$ cat config.mk
export PLATFORM = asap7
export DESIGN_NAME = servo_frame_scheduler
export DESIGN_NICKNAME = d
export VERILOG_FILES = /design/src/rtl/servo_frame_scheduler.sv
export SDC_FILE = /design/constraint.sdc
export NUM_CORES = 1
export LEC_CHECK = 0
export BUFFER_PORTS_ARGS = -buffer_cell BUFx2_ASAP7_75t_R
export CELL_PAD_IN_SITES_DETAIL_PLACEMENT = 1
export CELL_PAD_IN_SITES_GLOBAL_PLACEMENT = 1
export CORE_MARGIN = 1.2
export CORE_UTILIZATION = 52
export CORNER = TC
export CTS_CLUSTER_SIZE = 12
export DETAILED_ROUTE_END_ITERATION = 8
export PLACE_DENSITY = 0.89
export SETUP_SLACK_MARGIN = 30.0
export SYNTH_ARGS = -nofsm -noshare
export SYNTH_HDL_FRONTEND = slang
export SYNTH_SLANG_ARGS = --single-unit
export TNS_END_PERCENT = 50
$ cat constraint.sdc
# times in ps, capacitances in fF
create_clock -name CLK -period 1311 [get_ports CLK]
set_input_delay 196.65 -clock CLK [delete_from_list [all_inputs] [get_ports CLK]]
set_output_delay 196.65 -clock CLK [all_outputs]
set_load 2 [all_outputs]
$ cat src/rtl/servo_frame_scheduler.sv
// Four-channel hobby-servo frame scheduler sharing one pulse timer.
// Angles are double-buffered and swapped in only at the frame boundary.
module servo_frame_scheduler #(
    parameter int CLK_HZ    = 50_000_000,
    parameter int FRAME_US  = 20000,
    parameter int MIN_US    = 1000,
    parameter int ANGLE_MAX = 180
) (
    input  logic       CLK,
    input  logic       nRST,
    input  logic       enable,
    input  logic       wr_valid,
    input  logic [1:0] wr_ch,
    input  logic [7:0] wr_angle,
    output logic       wr_ready,
    output logic [3:0] servo_pwm,
    output logic [1:0] active_ch,
    output logic       frame_start,
    output logic       busy
);

    localparam int TICK_DIV   = CLK_HZ / 1_000_000;
    localparam int FRAME_CLKS = FRAME_US * TICK_DIV;
    localparam int K          = (1000 * 256) / ANGLE_MAX;
    localparam int DW         = (TICK_DIV > 1) ? $clog2(TICK_DIV) : 1;
    localparam int FW         = $clog2(FRAME_CLKS);

    typedef enum logic [1:0] {
        IDLE,
        COMMIT,
        PULSE,
        WAIT
    } state_t;

    state_t          state_q, state_d;
    logic [1:0]      ch_q, ch_d;
    logic [DW-1:0]   div_q, div_d;
    logic [15:0]     us_q, us_d;
    logic [FW-1:0]   frame_q, frame_d;
    logic [3:0][7:0] pend_q, pend_d;
    logic [3:0][7:0] act_q, act_d;

    logic [7:0]  wr_clamp;
    logic [18:0] prod;
    logic [15:0] width_us;
    logic        tick;
    logic        last_us;
    logic        last_frame;

    assign wr_clamp   = (wr_angle > 8'(ANGLE_MAX)) ? 8'(ANGLE_MAX) : wr_angle;
    assign prod       = 19'(act_q[ch_q]) * 19'(K);
    assign width_us   = 16'(MIN_US) + 16'(prod >> 8);
    assign tick       = (div_q == DW'(TICK_DIV - 1));
    assign last_us    = (us_q == width_us - 16'd1);
    assign last_frame = (frame_q == FW'(FRAME_CLKS - 2));

    // Angle buffers: writes land in pending, COMMIT copies pending to active.
    always_comb begin
        pend_d = pend_q;
        act_d  = act_q;
        if (wr_valid && wr_ready) begin
            pend_d[wr_ch] = wr_clamp;
        end
        if (state_q == COMMIT) begin
            act_d = pend_q;
        end
    end

    // Next-state logic: frame sequencing and the shared µs pulse timer.
    always_comb begin
        state_d = state_q;
        ch_d    = ch_q;
        div_d   = div_q;
        us_d    = us_q;
        frame_d = frame_q;
        unique case (state_q)
            IDLE: begin
                if (enable) begin
                    state_d = COMMIT;
                end
            end
            COMMIT: begin
                state_d = PULSE;
                ch_d    = 2'd0;
                div_d   = '0;
                us_d    = '0;
                frame_d = '0;
            end
            PULSE: begin
                frame_d = frame_q + FW'(1);
                if (tick) begin
                    div_d = '0;
                    if (last_us) begin
                        us_d = '0;
                        if (ch_q == 2'd3) begin
                            state_d = WAIT;
                        end else begin
                            ch_d = ch_q + 2'd1;
                        end
                    end else begin
                        us_d = us_q + 16'd1;
                    end
                end else begin
                    div_d = div_q + DW'(1);
                end
            end
            WAIT: begin
                frame_d = frame_q + FW'(1);
                if (last_frame) begin
                    state_d = enable ? COMMIT : IDLE;
                end
            end
            default: begin
                state_d = IDLE;
            end
        endcase
    end

    // State and buffer registers.
    always_ff @(posedge CLK or negedge nRST) begin
        if (!nRST) begin
            state_q <= IDLE;
            ch_q    <= 2'd0;
            div_q   <= '0;
            us_q    <= '0;
            frame_q <= '0;
            pend_q  <= {4{8'd90}};
            act_q   <= {4{8'd90}};
        end else begin
            state_q <= state_d;
            ch_q    <= ch_d;
            div_q   <= div_d;
            us_q    <= us_d;
            frame_q <= frame_d;
            pend_q  <= pend_d;
            act_q   <= act_d;
        end
    end

    // Outputs decoded from registered state only.
    always_comb begin
        servo_pwm   = '0;
        active_ch   = 2'd0;
        frame_start = (state_q == COMMIT);
        busy        = (state_q != IDLE);
        wr_ready    = (state_q != COMMIT);
        if (state_q == PULSE) begin
            servo_pwm[ch_q] = 1'b1;
            active_ch       = ch_q;
        end
    end

endmodule

Yosys cells after proc, flatten, opt, wreduce, memory -nomap -nowiden
Index checks and enable logic that the tools add are counted. Widths: inputs -> output; s select.

Bits in latches: 0. Memories kept: 0. Output and inout bits: 9. Memory bits (read-only): 0. Bits of input ports: 14. RAM bits: 0. Register bits: 110. Logic and storage cells: 77.

Add/subtract/negate cells: 6. Multipliers: 1. Shifts and indexed selects: 0. Reduce and logical (&&, ||, !) cells: 11. Div/mod/pow operators: 0. Order comparisons: 5. Equality and inequality tests: 14. Muxes and demuxes: 27. Bitwise gates (word level): 0.

Operator list (count): $pmux 20 s2 (1); $bwmux 32 (1); $mux 16 (2); $pmux 16 s2 (1); $mux 8 (3); $add 20x1->20 const B (1); $eq 20x20->1 const B (1); $mul 8x10->18 const B (1); $mux 2 (9); $add 16x1->16 const B (1); $bmux 8 s2 (1); $demux 8 s2 (1); $eq 16x16->1 (1); $sub 12x1->13 const B (1); $add 10x11->12 const A (1); $ne 2x2->1 const B (6); $pmux 6 s2 (1); $gt 8x8->1 const B (1); $pmux 2 s4 (1); $add 6x1->6 const B (1); $eq 2x2->1 const B (3); $eq 6x6->1 const B (1); $lt 2x3->1 const B (2); $mux 6 (1); 15 further kinds (21).

Depth between registers and ports, before layout
Gate-level depths: netlist (run 1).

Word-level depth: 9. Mapped depth: 28.

Least setup slack after synthesis (run 1)
OpenSTA, ideal clock, no wires.

Path kind: register -> register. Start point: reg ch_q[0]. End point: reg us_q[0]. Cell stages (with the launch flop): 26. Path slack: 351.9 ps. Clock period less this slack: 959.1 ps. Path buffers: 3. Data arrival time: 932.3 ps. Setup time: 26.8 ps. Data required time: 1284.2 ps. Path through: DFFASRHQNx1 INVx4 BUFx6f AO211x2 AND2x2 INVx1 BUFx2 FAx1 INVx1 FAx1 FAx1 INVx1 NAND2x1 OR4x1 AO31x2 OR5x1 OA211x2 BUFx6f OR4x1 OA211x2 OR4x1 AND4x1 OR4x1 AND4x2 OR4x1 OAI21x1.

Word-level cells in the longest chain between the ends: 9.

Ends and longest elaborated chain: from (decl) (RTL line 36) `logic [1:0] ch_q, ch_d;`; from (signal assigned) (RTL line 131) `ch_q <= ch_d;`; $bmux 8 s2 (RTL line 51) `assign prod = 19'(act_q[ch_q]) * 19'(K);`; $mux 8 (implied by the code) (RTL line 51); $mul 8x10->18 (RTL line 51); $add 10x11->12 (RTL line 52) `assign width_us = 16'(MIN_US) + 16'(prod >> 8);`; $sub 12x1->13 (RTL line 54) `assign last_us = (us_q == width_us - 16'd1);`; $eq 16x16->1 (RTL line 54); $mux 16 (RTL line 93) `if (last_us) begin`; $mux 16 (RTL line 91) `if (tick) begin`; $pmux 16 s2 (RTL line 76) `unique case (state_q)`; to (signal assigned) (RTL line 133) `us_q <= us_d;`; to (decl) (RTL line 38) `logic [15:0] us_q, us_d;`.

No other way between the ends. The select of a mux whose other input is x is not followed. A chain may end at the register's enable or synchronous reset.

Worst setup path in the final report (run 1)
Start point: reg ch_q[1]. End point: reg us_q[6].

Same word-level chain as after synthesis.

==> flow_summary.yaml, run 1 <==
run:
  max-cap-violations: 0
detailed_routing:
  antenna_left: 0
  wl_mm: 2.535
  dr.first_iter.drc_count: 225
  remaining_drc_errors: 0
  wl_m2_um: 955
  firstDrtPassIters: 4
  wl_m3_mm: 1.385
  dr_wl_m4_um: 165
  viasPerCell: 7.843
  vias: 8870
  top_layer_used: "M5"
  wl_per_cell_um: 2.241
placed_design:
  port_buffers: 22
  dp.cells: 1115
  dp_hpwl_mm: 1.932
  gp_congestion: 0.5637
  pre_cts_ws_ps: 184.6
die:
  dieWidth_um: 17.98
  io_pins: 23
  die_y_um: 17.98
  core_area_sq_um: 238.5
  dieArea_sq_um: 323.2
  num_rows: 57
  start_util_pct: 52.92
setup_path:
  cp_slowest_cell: "DFFASRHQNx1"
  cp_max_fo: 18
  reg2reg_slack_ps: 167
  critPathKind: "flop to flop"
  cp_common_cell: "OR4x1"
  critPathCaptureType: "flop"
  crit_arrival_ps: 1198
  required_ps: 1365
  critPathMaxStageDelay_ps: 122
  worstSetupStartpointType: "flop"
  crit_chain: "INVx2, BUFx3, AO211x2, AND2x2, INVx1, FAx1, INVx1, FAx1, FAx1, INVx1, NAND2x1, OR4x1, AO31x2, OR5x1, OA211x2, OR4x1, OA211x2, OR4x1, AND4x1, OR4x1, AND4x2, OAI21x1, AND3x2"
  rr_worst_depth: 23
cts:
  root_buffer: "BUFx4"
  clk_latency_ps: 72
  tritoncts.num_buffers: 9
  cts_resized: 0
  hold_buffers: 0
  cts.clk_slew.worst_paths_ps: 34
  cts_tree: "built"
  cts_setup_buffers: 0
  cts_max_level: 3
  cts_buffer_depth: 2
  cts.sinks: 110
yosys:
  synth.most_common_cell: "DFFASRHQNx1"
  async_reset_ff_share_pct: 100.0
  ys.flop_type: "DFFASRHQNx1"
  avgSynthCellArea_sq_um: 0.1382
  syn_inst: 913
  ys_ff_latch: 110
  synthTopCellsByArea: "DFFASRHQNx1, AO211x2, XNOR2x2"
  synth_area_sq_um: 126.2
  ys_top_cells_by_count: "DFFASRHQNx1, INVx1, AND3x1, AO21x1, NAND2x1"
  synth_top_area_share_pct: 33.04
  yosys.area.top_type: "DFFASRHQNx1"
  yosys_warnings: 1
  seq_area_frac_synth_pct: 33.04
  ys_types: 47
final_layout:
  area.growth.synth_to_final_pct: 6.815
  fin_cells: 1131
  drive_above_1_share_pct: 27.14
  nNetsFinal: 1035
  diodes: 0
timing:
  setup_viol: 0
  min_period_ps: 1144
  setup_slack_ps: 167.2
  drv_slew: 0
  fin_setup_tns_ps: 0
  rsz0062_at_grt: "no"
  final.period_utilization_pct: 87.25
  fmax_ghz: 0.8743
  worst_slew_margin_rel_pct: 32.08
  worst_slew_pin_slew_ps: 217.4
  worst_clock_skew_ps: 7.780
  hold_viol_final: 0
grt:
  grt_overflow_total: 0
  track_usage_pct: 9.648
  grt_pass1_vias: 8393
  grt_pass1_wl_mm: 4.208
  grt_max_degree: 57
hold_path:
  holdPathStages: 1
  worstHoldPathType: "flop to flop"
outcome:
  status: "finished clean"
## area by class of cell
cell class                      count  area, sq um
Fill cell                        1669        103.7
Multi-Input combinational cell    678        77.23
Sequential cell                   110        41.70
Tie cell                          110        4.811
Inverter                           74        3.324
Tap cell                          114        3.324
Timing Repair Buffer               29        2.231
Clock inverter                      6        1.108
Clock buffer                       10        1.094
## worst paths after layout
check,from,to
worst min register to register,act_q[22]$_DFFE_PN1P_,act_q[22]$_DFFE_PN1P_
max in group asynchronous,nRST,act_q[28]$_DFFE_PN1P_
worst max-delay path,ch_q[1]$_DFFE_PN0P_,us_q[6]$_DFFE_PN0P_
min in group asynchronous,nRST,us_q[5]$_DFFE_PN0P_
worst max register to register,ch_q[1]$_DFFE_PN0P_,us_q[6]$_DFFE_PN0P_
worst min-delay path,act_q[22]$_DFFE_PN1P_,act_q[22]$_DFFE_PN1P_
## flip-flops by register name, summed over array words and instances, names as in the netlist
name	cells
act_q	32
ch_q	2
div_q	6
frame_q	20
pend_q	32
state_q	2
us_q	16
## worst max-delay path: cells and delay by family, from the launching register on
kind / cells / cell delay, ps
fa+ha+maj: 3 / 204
buf+inv: 5 / 194
flops: 1 / 122
compound gates: 5 / 204
simple gates: 10 / 388
## logic make-up (layout without fill, tap and decap cells)
group / Yosys count / count (layout) / share of synthesized area, %
flip-flops: 110 / 110 / 33.04
adder cells (fa/ha/maj): 10 / 10 / 1.559
AO/OA/AOI/OAI: 269 / 269 / 27.57
XOR/XNOR: 51 / 51 / 6.480
buffers and inverters: 124 / 119 / 5.741
other: 1 / 110 / 0.03465
AND/OR/NAND/NOR: 348 / 348 / 25.57
## placed cells by master, fill, tap and decap left out, drive strengths merged, types with 9 or more instances in the layout
master,netlist,final
FA,9,9
XOR2,14,14
OR5,9,9
TIEHI,1,110
AO211,28,28
AOI21,40,40
AND5,9,9
BUF,50,39
OR4,25,25
OA21,36,36
OR2,15,15
OA211,27,27
OR3,45,45
AND2,52,52
AO21,67,67
DFFASRHQN,110,110
NAND2,58,58
AND3,70,70
AOI211,19,19
OAI21,21,21
NOR2,40,40
AND4,18,18
XNOR2,37,37
INV,74,78
## metrics by stage
step                hold slack (ps)  area, sq um  utilization, %
finish                        56.03        134.8           56.53
global route                  58.81        134.8           56.53
CTS                           56.83        134.8           56.53
detailed placement            58.69        132.6           55.60
global placement              57.72        132.6           55.60
floorplan                     55.40        131.0               -
## metal layers
layer | GRT usage, % | up-vias
M1 | - | 3340
M2 | 22.21 | 5103
M3 | 21.51 | 401
M4 | 1.675 | 26
M5 | 1.173 | 0
M6 | 0 | 0
M7 | 0 | -
Power of run 1 is not shown: default switching activity piles up to over one toggle a cycle in this logic, so the estimate is an artifact.
==> inputs of run 2 (changes only) <==
--- a/config.mk
+++ b/config.mk
@@ -14,6 +14,7 @@
 export CTS_CLUSTER_SIZE = 12
 export DETAILED_ROUTE_END_ITERATION = 8
 export PLACE_DENSITY = 0.89
+export RECOVER_POWER = 25
 export SETUP_SLACK_MARGIN = 30.0
 export SYNTH_ARGS = -nofsm -noshare
 export SYNTH_HDL_FRONTEND = slang
==> run 2 against run 1 <==
Net effect: flip-flop and latch count is the same; first-iteration DRC count increased by 4.4%; critical endpoint unchanged; critical path depth unchanged; final area is essentially flat.
==> flow_summary.yaml, run 2 (synthesis results as in run 1) <==
outcome:
  status: "finished clean"
grt:
  grt_overflow_total: 0
  grt_max_degree: 57
  grt_pass1_vias: 8393
  track_usage_pct: 9.648
  grt_pass1_wl_mm: 4.208
hold_path:
  worstHoldPathType: "flop to flop"
die:
  dieWidth_um: 17.98
  dieArea_sq_um: 323.2
  io_pins: 23
  num_rows: 57
  start_util_pct: 52.92
  core_area_sq_um: 238.5
  die_y_um: 17.98
detailed_routing:
  dr.first_iter.drc_count: 235
  vias: 8909
  antenna_left: 0
  firstDrtPassIters: 4
  viasPerCell: 7.877
  remaining_drc_errors: 0
  wl_mm: 2.531
  wl_per_cell_um: 2.238
timing:
  setup_viol: 0
  hold_viol_final: 0
  rsz0062_at_grt: "no"
  min_period_ps: 1144
  final.period_utilization_pct: 87.23
  worst_slew_pin_slew_ps: 293.2
  worst_slew_margin_rel_pct: 8.366
  fmax_ghz: 0.8744
  fin_setup_tns_ps: 0
  worst_clock_skew_ps: 7.653
  drv_slew: 0
run:
  max-cap-violations: 0
setup_path:
  crit_chain: "INVx2, BUFx3, AO211x2, AND2x2, INVx1, FAx1, INVx1, FAx1, FAx1, INVx1, NAND2x1, OR4x1, AO31x2, OR5x1, OA211x2, OR4x1, OA211x2, OR4x1, AND4x1, OR4x1, AND4x2, OAI21x1, AND3x2"
  crit_end: "us_q[6]$_DFFE_PN0P_"
  worstSetupStartpointType: "flop"
  cp_slowest_cell: "DFFASRHQNx1"
  required_ps: 1366
  critPathCaptureType: "flop"
  cp_common_cell: "OR4x1"
  reg2reg_to: "us_q[6]$_DFFE_PN0P_"
  critPathKind: "flop to flop"
  r2r-start: "ch_q[1]$_DFFE_PN0P_"
  critPathMaxStageDelay_ps: 122
  cp_max_fo: 18
  reg2reg_slack_ps: 167
  crit_arrival_ps: 1198
  rr_worst_depth: 23
  cp-startpoint: "ch_q[1]$_DFFE_PN0P_"
cts:
  root_buffer: "BUFx4"
  cts_setup_buffers: 0
  tritoncts.num_buffers: 9
  cts_resized: 0
  cts.sinks: 110
  cts_buffer_depth: 2
  clk_latency_ps: 72
  cts_max_level: 3
  cts.clk_slew.worst_paths_ps: 34
  cts_tree: "built"
  hold_buffers: 0
final_layout:
  diodes: 0
  ff_latch_area_sq_um: 41.70
  reg_top3: "act_q (32), pend_q (32), frame_q (20)"
  area.growth.synth_to_final_pct: 6.792
  fillers: 1670
  drive_above_1_share_pct: 27.14
  nNetsFinal: 1035
  mostFrequentLayoutCells: "DFFASRHQNx1, TIEHIx1, INVx1"
  multi_input_area_sq_um: 77.23
placed_design:
  gp_congestion: 0.5637
  dp_hpwl_mm: 1.932
  port_buffers: 22
-- run 2: worst min path at each step --
stage	from	end	slack, ps	depth (start not counted)
3_3_place_gp	act_q[22]$_DFFE_PN1P_	act_q[22]$_DFFE_PN1P_	58	1
5_1_grt	act_q[22]$_DFFE_PN1P_	act_q[22]$_DFFE_PN1P_	59	1
4_1_cts	act_q[22]$_DFFE_PN1P_	act_q[22]$_DFFE_PN1P_	57	1
6_report	act_q[22]$_DFFE_PN1P_	act_q[22]$_DFFE_PN1P_	56	1
2_1_floorplan	act_q[17]$_DFFE_PN1P_	act_q[17]$_DFFE_PN1P_	55	1
3_5_place_dp	act_q[19]$_DFFE_PN1P_	act_q[19]$_DFFE_PN1P_	59	1
-- run 2: area by class of cell --
type                            count  area share (%)
Inverter                           74           2.466
Sequential cell                   110           30.94
Multi-Input combinational cell    678           57.30
Clock inverter                      6          0.8221
Tie cell                          110           3.569
Clock buffer                       10          0.8112
Tap cell                          114           2.466
Timing Repair Buffer               29           1.633
-- run 2: critical path: cells and delay by family, from the launching register on --
kind	cells	cell delay, ps
buf+inv	5	194
compound gates	5	204
fa+ha+maj	3	204
simple gates	10	389
flops	1	122
-- run 2: routing by layer --
| layer | wire length (um) | up-vias | part of all wire (%) | GRT usage [%] |
|---|---|---|---|---|
| M3 | 1383 | 448 | 55 | 21.51 |
| M1 | - | 3340 | - | - |
| M4 | 181 | 27 | 7.2 | 1.675 |
| M7 | 0 | - | 0 | 0 |
| M6 | 0 | 0 | 0 | 0 |
| M2 | 936 | 5094 | 37 | 22.21 |
| M5 | 29 | 0 | 1.1 | 1.173 |
-- run 2: through the flow --
step / std cells / setup WS [ps] / cell area, sq um / utilization (%) / hold slack, ps
floorplan: 1022 / 351.9 / 131.0 / - / 55.40
global placement: 1115 / 202.8 / 132.6 / 55.60 / 57.72
detailed placement: 1115 / 184.6 / 132.6 / 55.60 / 58.69
CTS: 1131 / 178.9 / 134.8 / 56.53 / 56.83
global route: 1131 / 128.7 / 134.8 / 56.51 / 58.81
finish: 1131 / 167.4 / 134.8 / 56.51 / 56.04
Power of run 2 is left out for the same reason.
==> inputs of run 3 (changes only) <==
--- a/config.mk
+++ b/config.mk
@@ -6,14 +6,12 @@
 export NUM_CORES = 1
 export LEC_CHECK = 0
 export BUFFER_PORTS_ARGS = -buffer_cell BUFx2_ASAP7_75t_R
-export CELL_PAD_IN_SITES_DETAIL_PLACEMENT = 1
-export CELL_PAD_IN_SITES_GLOBAL_PLACEMENT = 1
 export CORE_MARGIN = 1.2
-export CORE_UTILIZATION = 52
+export CORE_UTILIZATION = 57
 export CORNER = TC
 export CTS_CLUSTER_SIZE = 12
 export DETAILED_ROUTE_END_ITERATION = 8
-export PLACE_DENSITY = 0.89
+export PLACE_DENSITY = 0.85
 export RECOVER_POWER = 25
 export SETUP_SLACK_MARGIN = 30.0
 export SYNTH_ARGS = -nofsm -noshare
==> constraint.sdc (replaced) <==
# times in ps, capacitances in fF
create_clock -name CLK -period 1050 [get_ports CLK]
set_input_delay 157.5 -clock CLK [delete_from_list [all_inputs] [get_ports CLK]]
set_output_delay 157.5 -clock CLK [all_outputs]
set_load 2 [all_outputs]
==> run 3 against run 2 <==
Net effect: die area decreased by 7.6%; register-to-register slack lost 110 ps; core utilization up 6.5 points; largest cell class unchanged; clock skew shrank 0.52 ps; global-route usage decreased by 0.62 points; the flow now finishes with violations (slew limit); flip-flop and latch count stayed put; sequential share of layout area decreased by 0.28 points; first-iteration DRC count grew 27%; highest routed layer unchanged; non-clock buffer count is 16 higher; hold slack worse by 0.21 ps.
==> flow_summary.yaml, run 3 (synthesis results as in run 1) <==
outcome:
  status: "finished with violations"
  failed_checks: "slew limit"
placed_design:
  dp_hpwl_mm: 1.705
  dp.cells: 1120
  gp_congestion: 0.5654
  port_buffers: 22
cts:
  cts_max_level: 3
  cts_tree: "built"
  tritoncts.num_buffers: 9
  cts.clk_slew.worst_paths_ps: 33
  hold_buffers: 0
  cts_buffer_depth: 2
  cts.sinks: 110
  clk_latency_ps: 71
  root_buffer: "BUFx4"
detailed_routing:
  viasPerCell: 7.758
  top_layer_used: "M5"
  dr.first_iter.drc_count: 298
  wl_per_cell_um: 1.969
  firstDrtPassIters: 4
  wl_m2_um: 804
  dr_wl_m4_um: 225
  wl_mm: 2.247
  vias: 8852
  antenna_left: 0
  wl_m3_mm: 1.194
  remaining_drc_errors: 0
timing:
  drv_slew: 16
  fin_setup_tns_ps: 0
  whs_ps: 55.82
  final.period_utilization_pct: 94.68
  worst_slew_margin_rel_pct: -1.125
  hold_viol_final: 0
  worst_clock_skew_ps: 7.129
  min_period_ps: 994.1
  fmax_ghz: 1.006
  setup_viol: 0
  rsz0062_at_grt: "no"
  worst_slew_pin_slew_ps: 323.6
setup_path:
  critPathCaptureType: "flop"
  cp-startpoint: "ch_q[0]$_DFFE_PN0P_"
  critPathKind: "flop to flop"
  crit_arrival_ps: 1046
  required_ps: 1102
  r2r-start: "ch_q[0]$_DFFE_PN0P_"
  cp_slowest_cell: "FAx1"
  critPathMaxStageDelay_ps: 96
  cp_common_cell: "OR4x1"
  crit_buf_inv: 3
  crit_family: "simple AND/OR/NAND/NOR gates"
  crit_chain: "INVx4, AO211x2, AND2x2, INVx1, FAx1, XNOR2x2, XOR2x2, FAx1, INVx1, NAND2x1, OR4x1, AO31x2, OR5x1, OA211x2, OR4x1, OA211x2, OR4x1, AND4x1, OR4x1, AND4x2, OAI21x1, AND3x2"
  worstSetupStartpointType: "flop"
  cp_max_fo: 24
hold_path:
  worstHoldPathType: "flop to flop"
  hold_start: "act_q[1]$_DFFE_PN1P_"
grt:
  grt_pass1_vias: 7942
  grt_pass1_wl_mm: 3.723
  track_usage_pct: 9.027
  grt_overflow_total: 0
  grt_max_degree: 65
die:
  core_area_sq_um: 215.7
  die_y_um: 17.28
  io_pins: 23
  dieArea_sq_um: 298.6
  start_util_pct: 58.51
  num_rows: 54
  dieWidth_um: 17.28
run:
  max-cap-violations: 0
final_layout:
  fillers: 1073
  mostFrequentLayoutCells: "DFFASRHQNx1, TIEHIx1, INVx1"
  drive_above_1_share_pct: 28.27
  fin_cells: 1141
  diodes: 0
  area.growth.synth_to_final_pct: 7.774
  reg_top3: "act_q (32), pend_q (32), frame_q (20)"
  nNetsFinal: 1051
[run 3: cell count changes in the layout (fill, tap and decap cells not counted), sizes merged]
cell and delta:
BUF +17, INV -1
[run 3: layout make-up]
type	instances	area, sq um	share of cell area [%]
clock inverter	5	0.9914	0.7288
multi-input combinational	678	77.23	56.77
tie	110	4.811	3.537
clock buffer	11	1.166	0.8575
inverter	74	3.324	2.444
sequential	110	41.70	30.65
tap	108	3.149	2.315
timing repair buffer	45	3.660	2.690
[run 3: through the flow]
| step | setup slack [ps] | area (sq um) | utilization (%) |
|---|---|---|---|
| 6_report | 55.90 | 136.0 | 63.06 |
| 3_3_place_gp | 73.75 | 133.5 | 61.87 |
| 3_5_place_dp | 57.46 | 133.5 | 61.87 |
| 5_1_grt | 34.96 | 136.0 | 63.06 |
| 2_1_floorplan | 90.89 | 131.0 | - |
| 4_1_cts | 51.98 | 135.6 | 62.87 |
[run 3: per-layer routing]
layer,vias up,track usage (%)
M2,4925,21.42
M4,22,1.142
M3,534,19.61
M5,0,1.466
M7,-,0
M6,0,0
M1,3371,-
[run 3: worst paths after layout]
kind,to,slack [ps],depth (start not counted)
setup / recovery,us_q[6]$_DFFE_PN0P_,56,22
hold / removal,act_q[1]$_DFFE_PN1P_,56,1
setup reg to reg,us_q[6]$_DFFE_PN0P_,56,22
hold reg to reg,act_q[1]$_DFFE_PN1P_,56,1
max in group asynchronous,pend_q[6]$_DFFE_PN1P_,656,2
min in group asynchronous,us_q[8]$_DFFE_PN0P_,134,1
[run 3: worst register-to-register path: stages, from the launching register on]
cell,delay (ps)
DFFASRHQNx1,93
INVx4,45
AO211x2,60
AND2x2,28
INVx1,16
FAx1,31
XNOR2x2,44
XOR2x2,31
FAx1,97
INVx1,48
NAND2x1,19
OR4x1,45
AO31x2,27
OR5x1,50
OA211x2,53
OR4x1,40
OA211x2,44
OR4x1,50
AND4x1,23
OR4x1,37
AND4x2,29
OAI21x1,29
AND3x2,39
[run 3: timing repair]
item / 4_1_cts / 5_1_grt
setup buffers: 0 / 5
endpoints found under the setup margin: 0 / 11
gates resized for setup: 0 / 0
Power of run 3 is left out for the same reason.
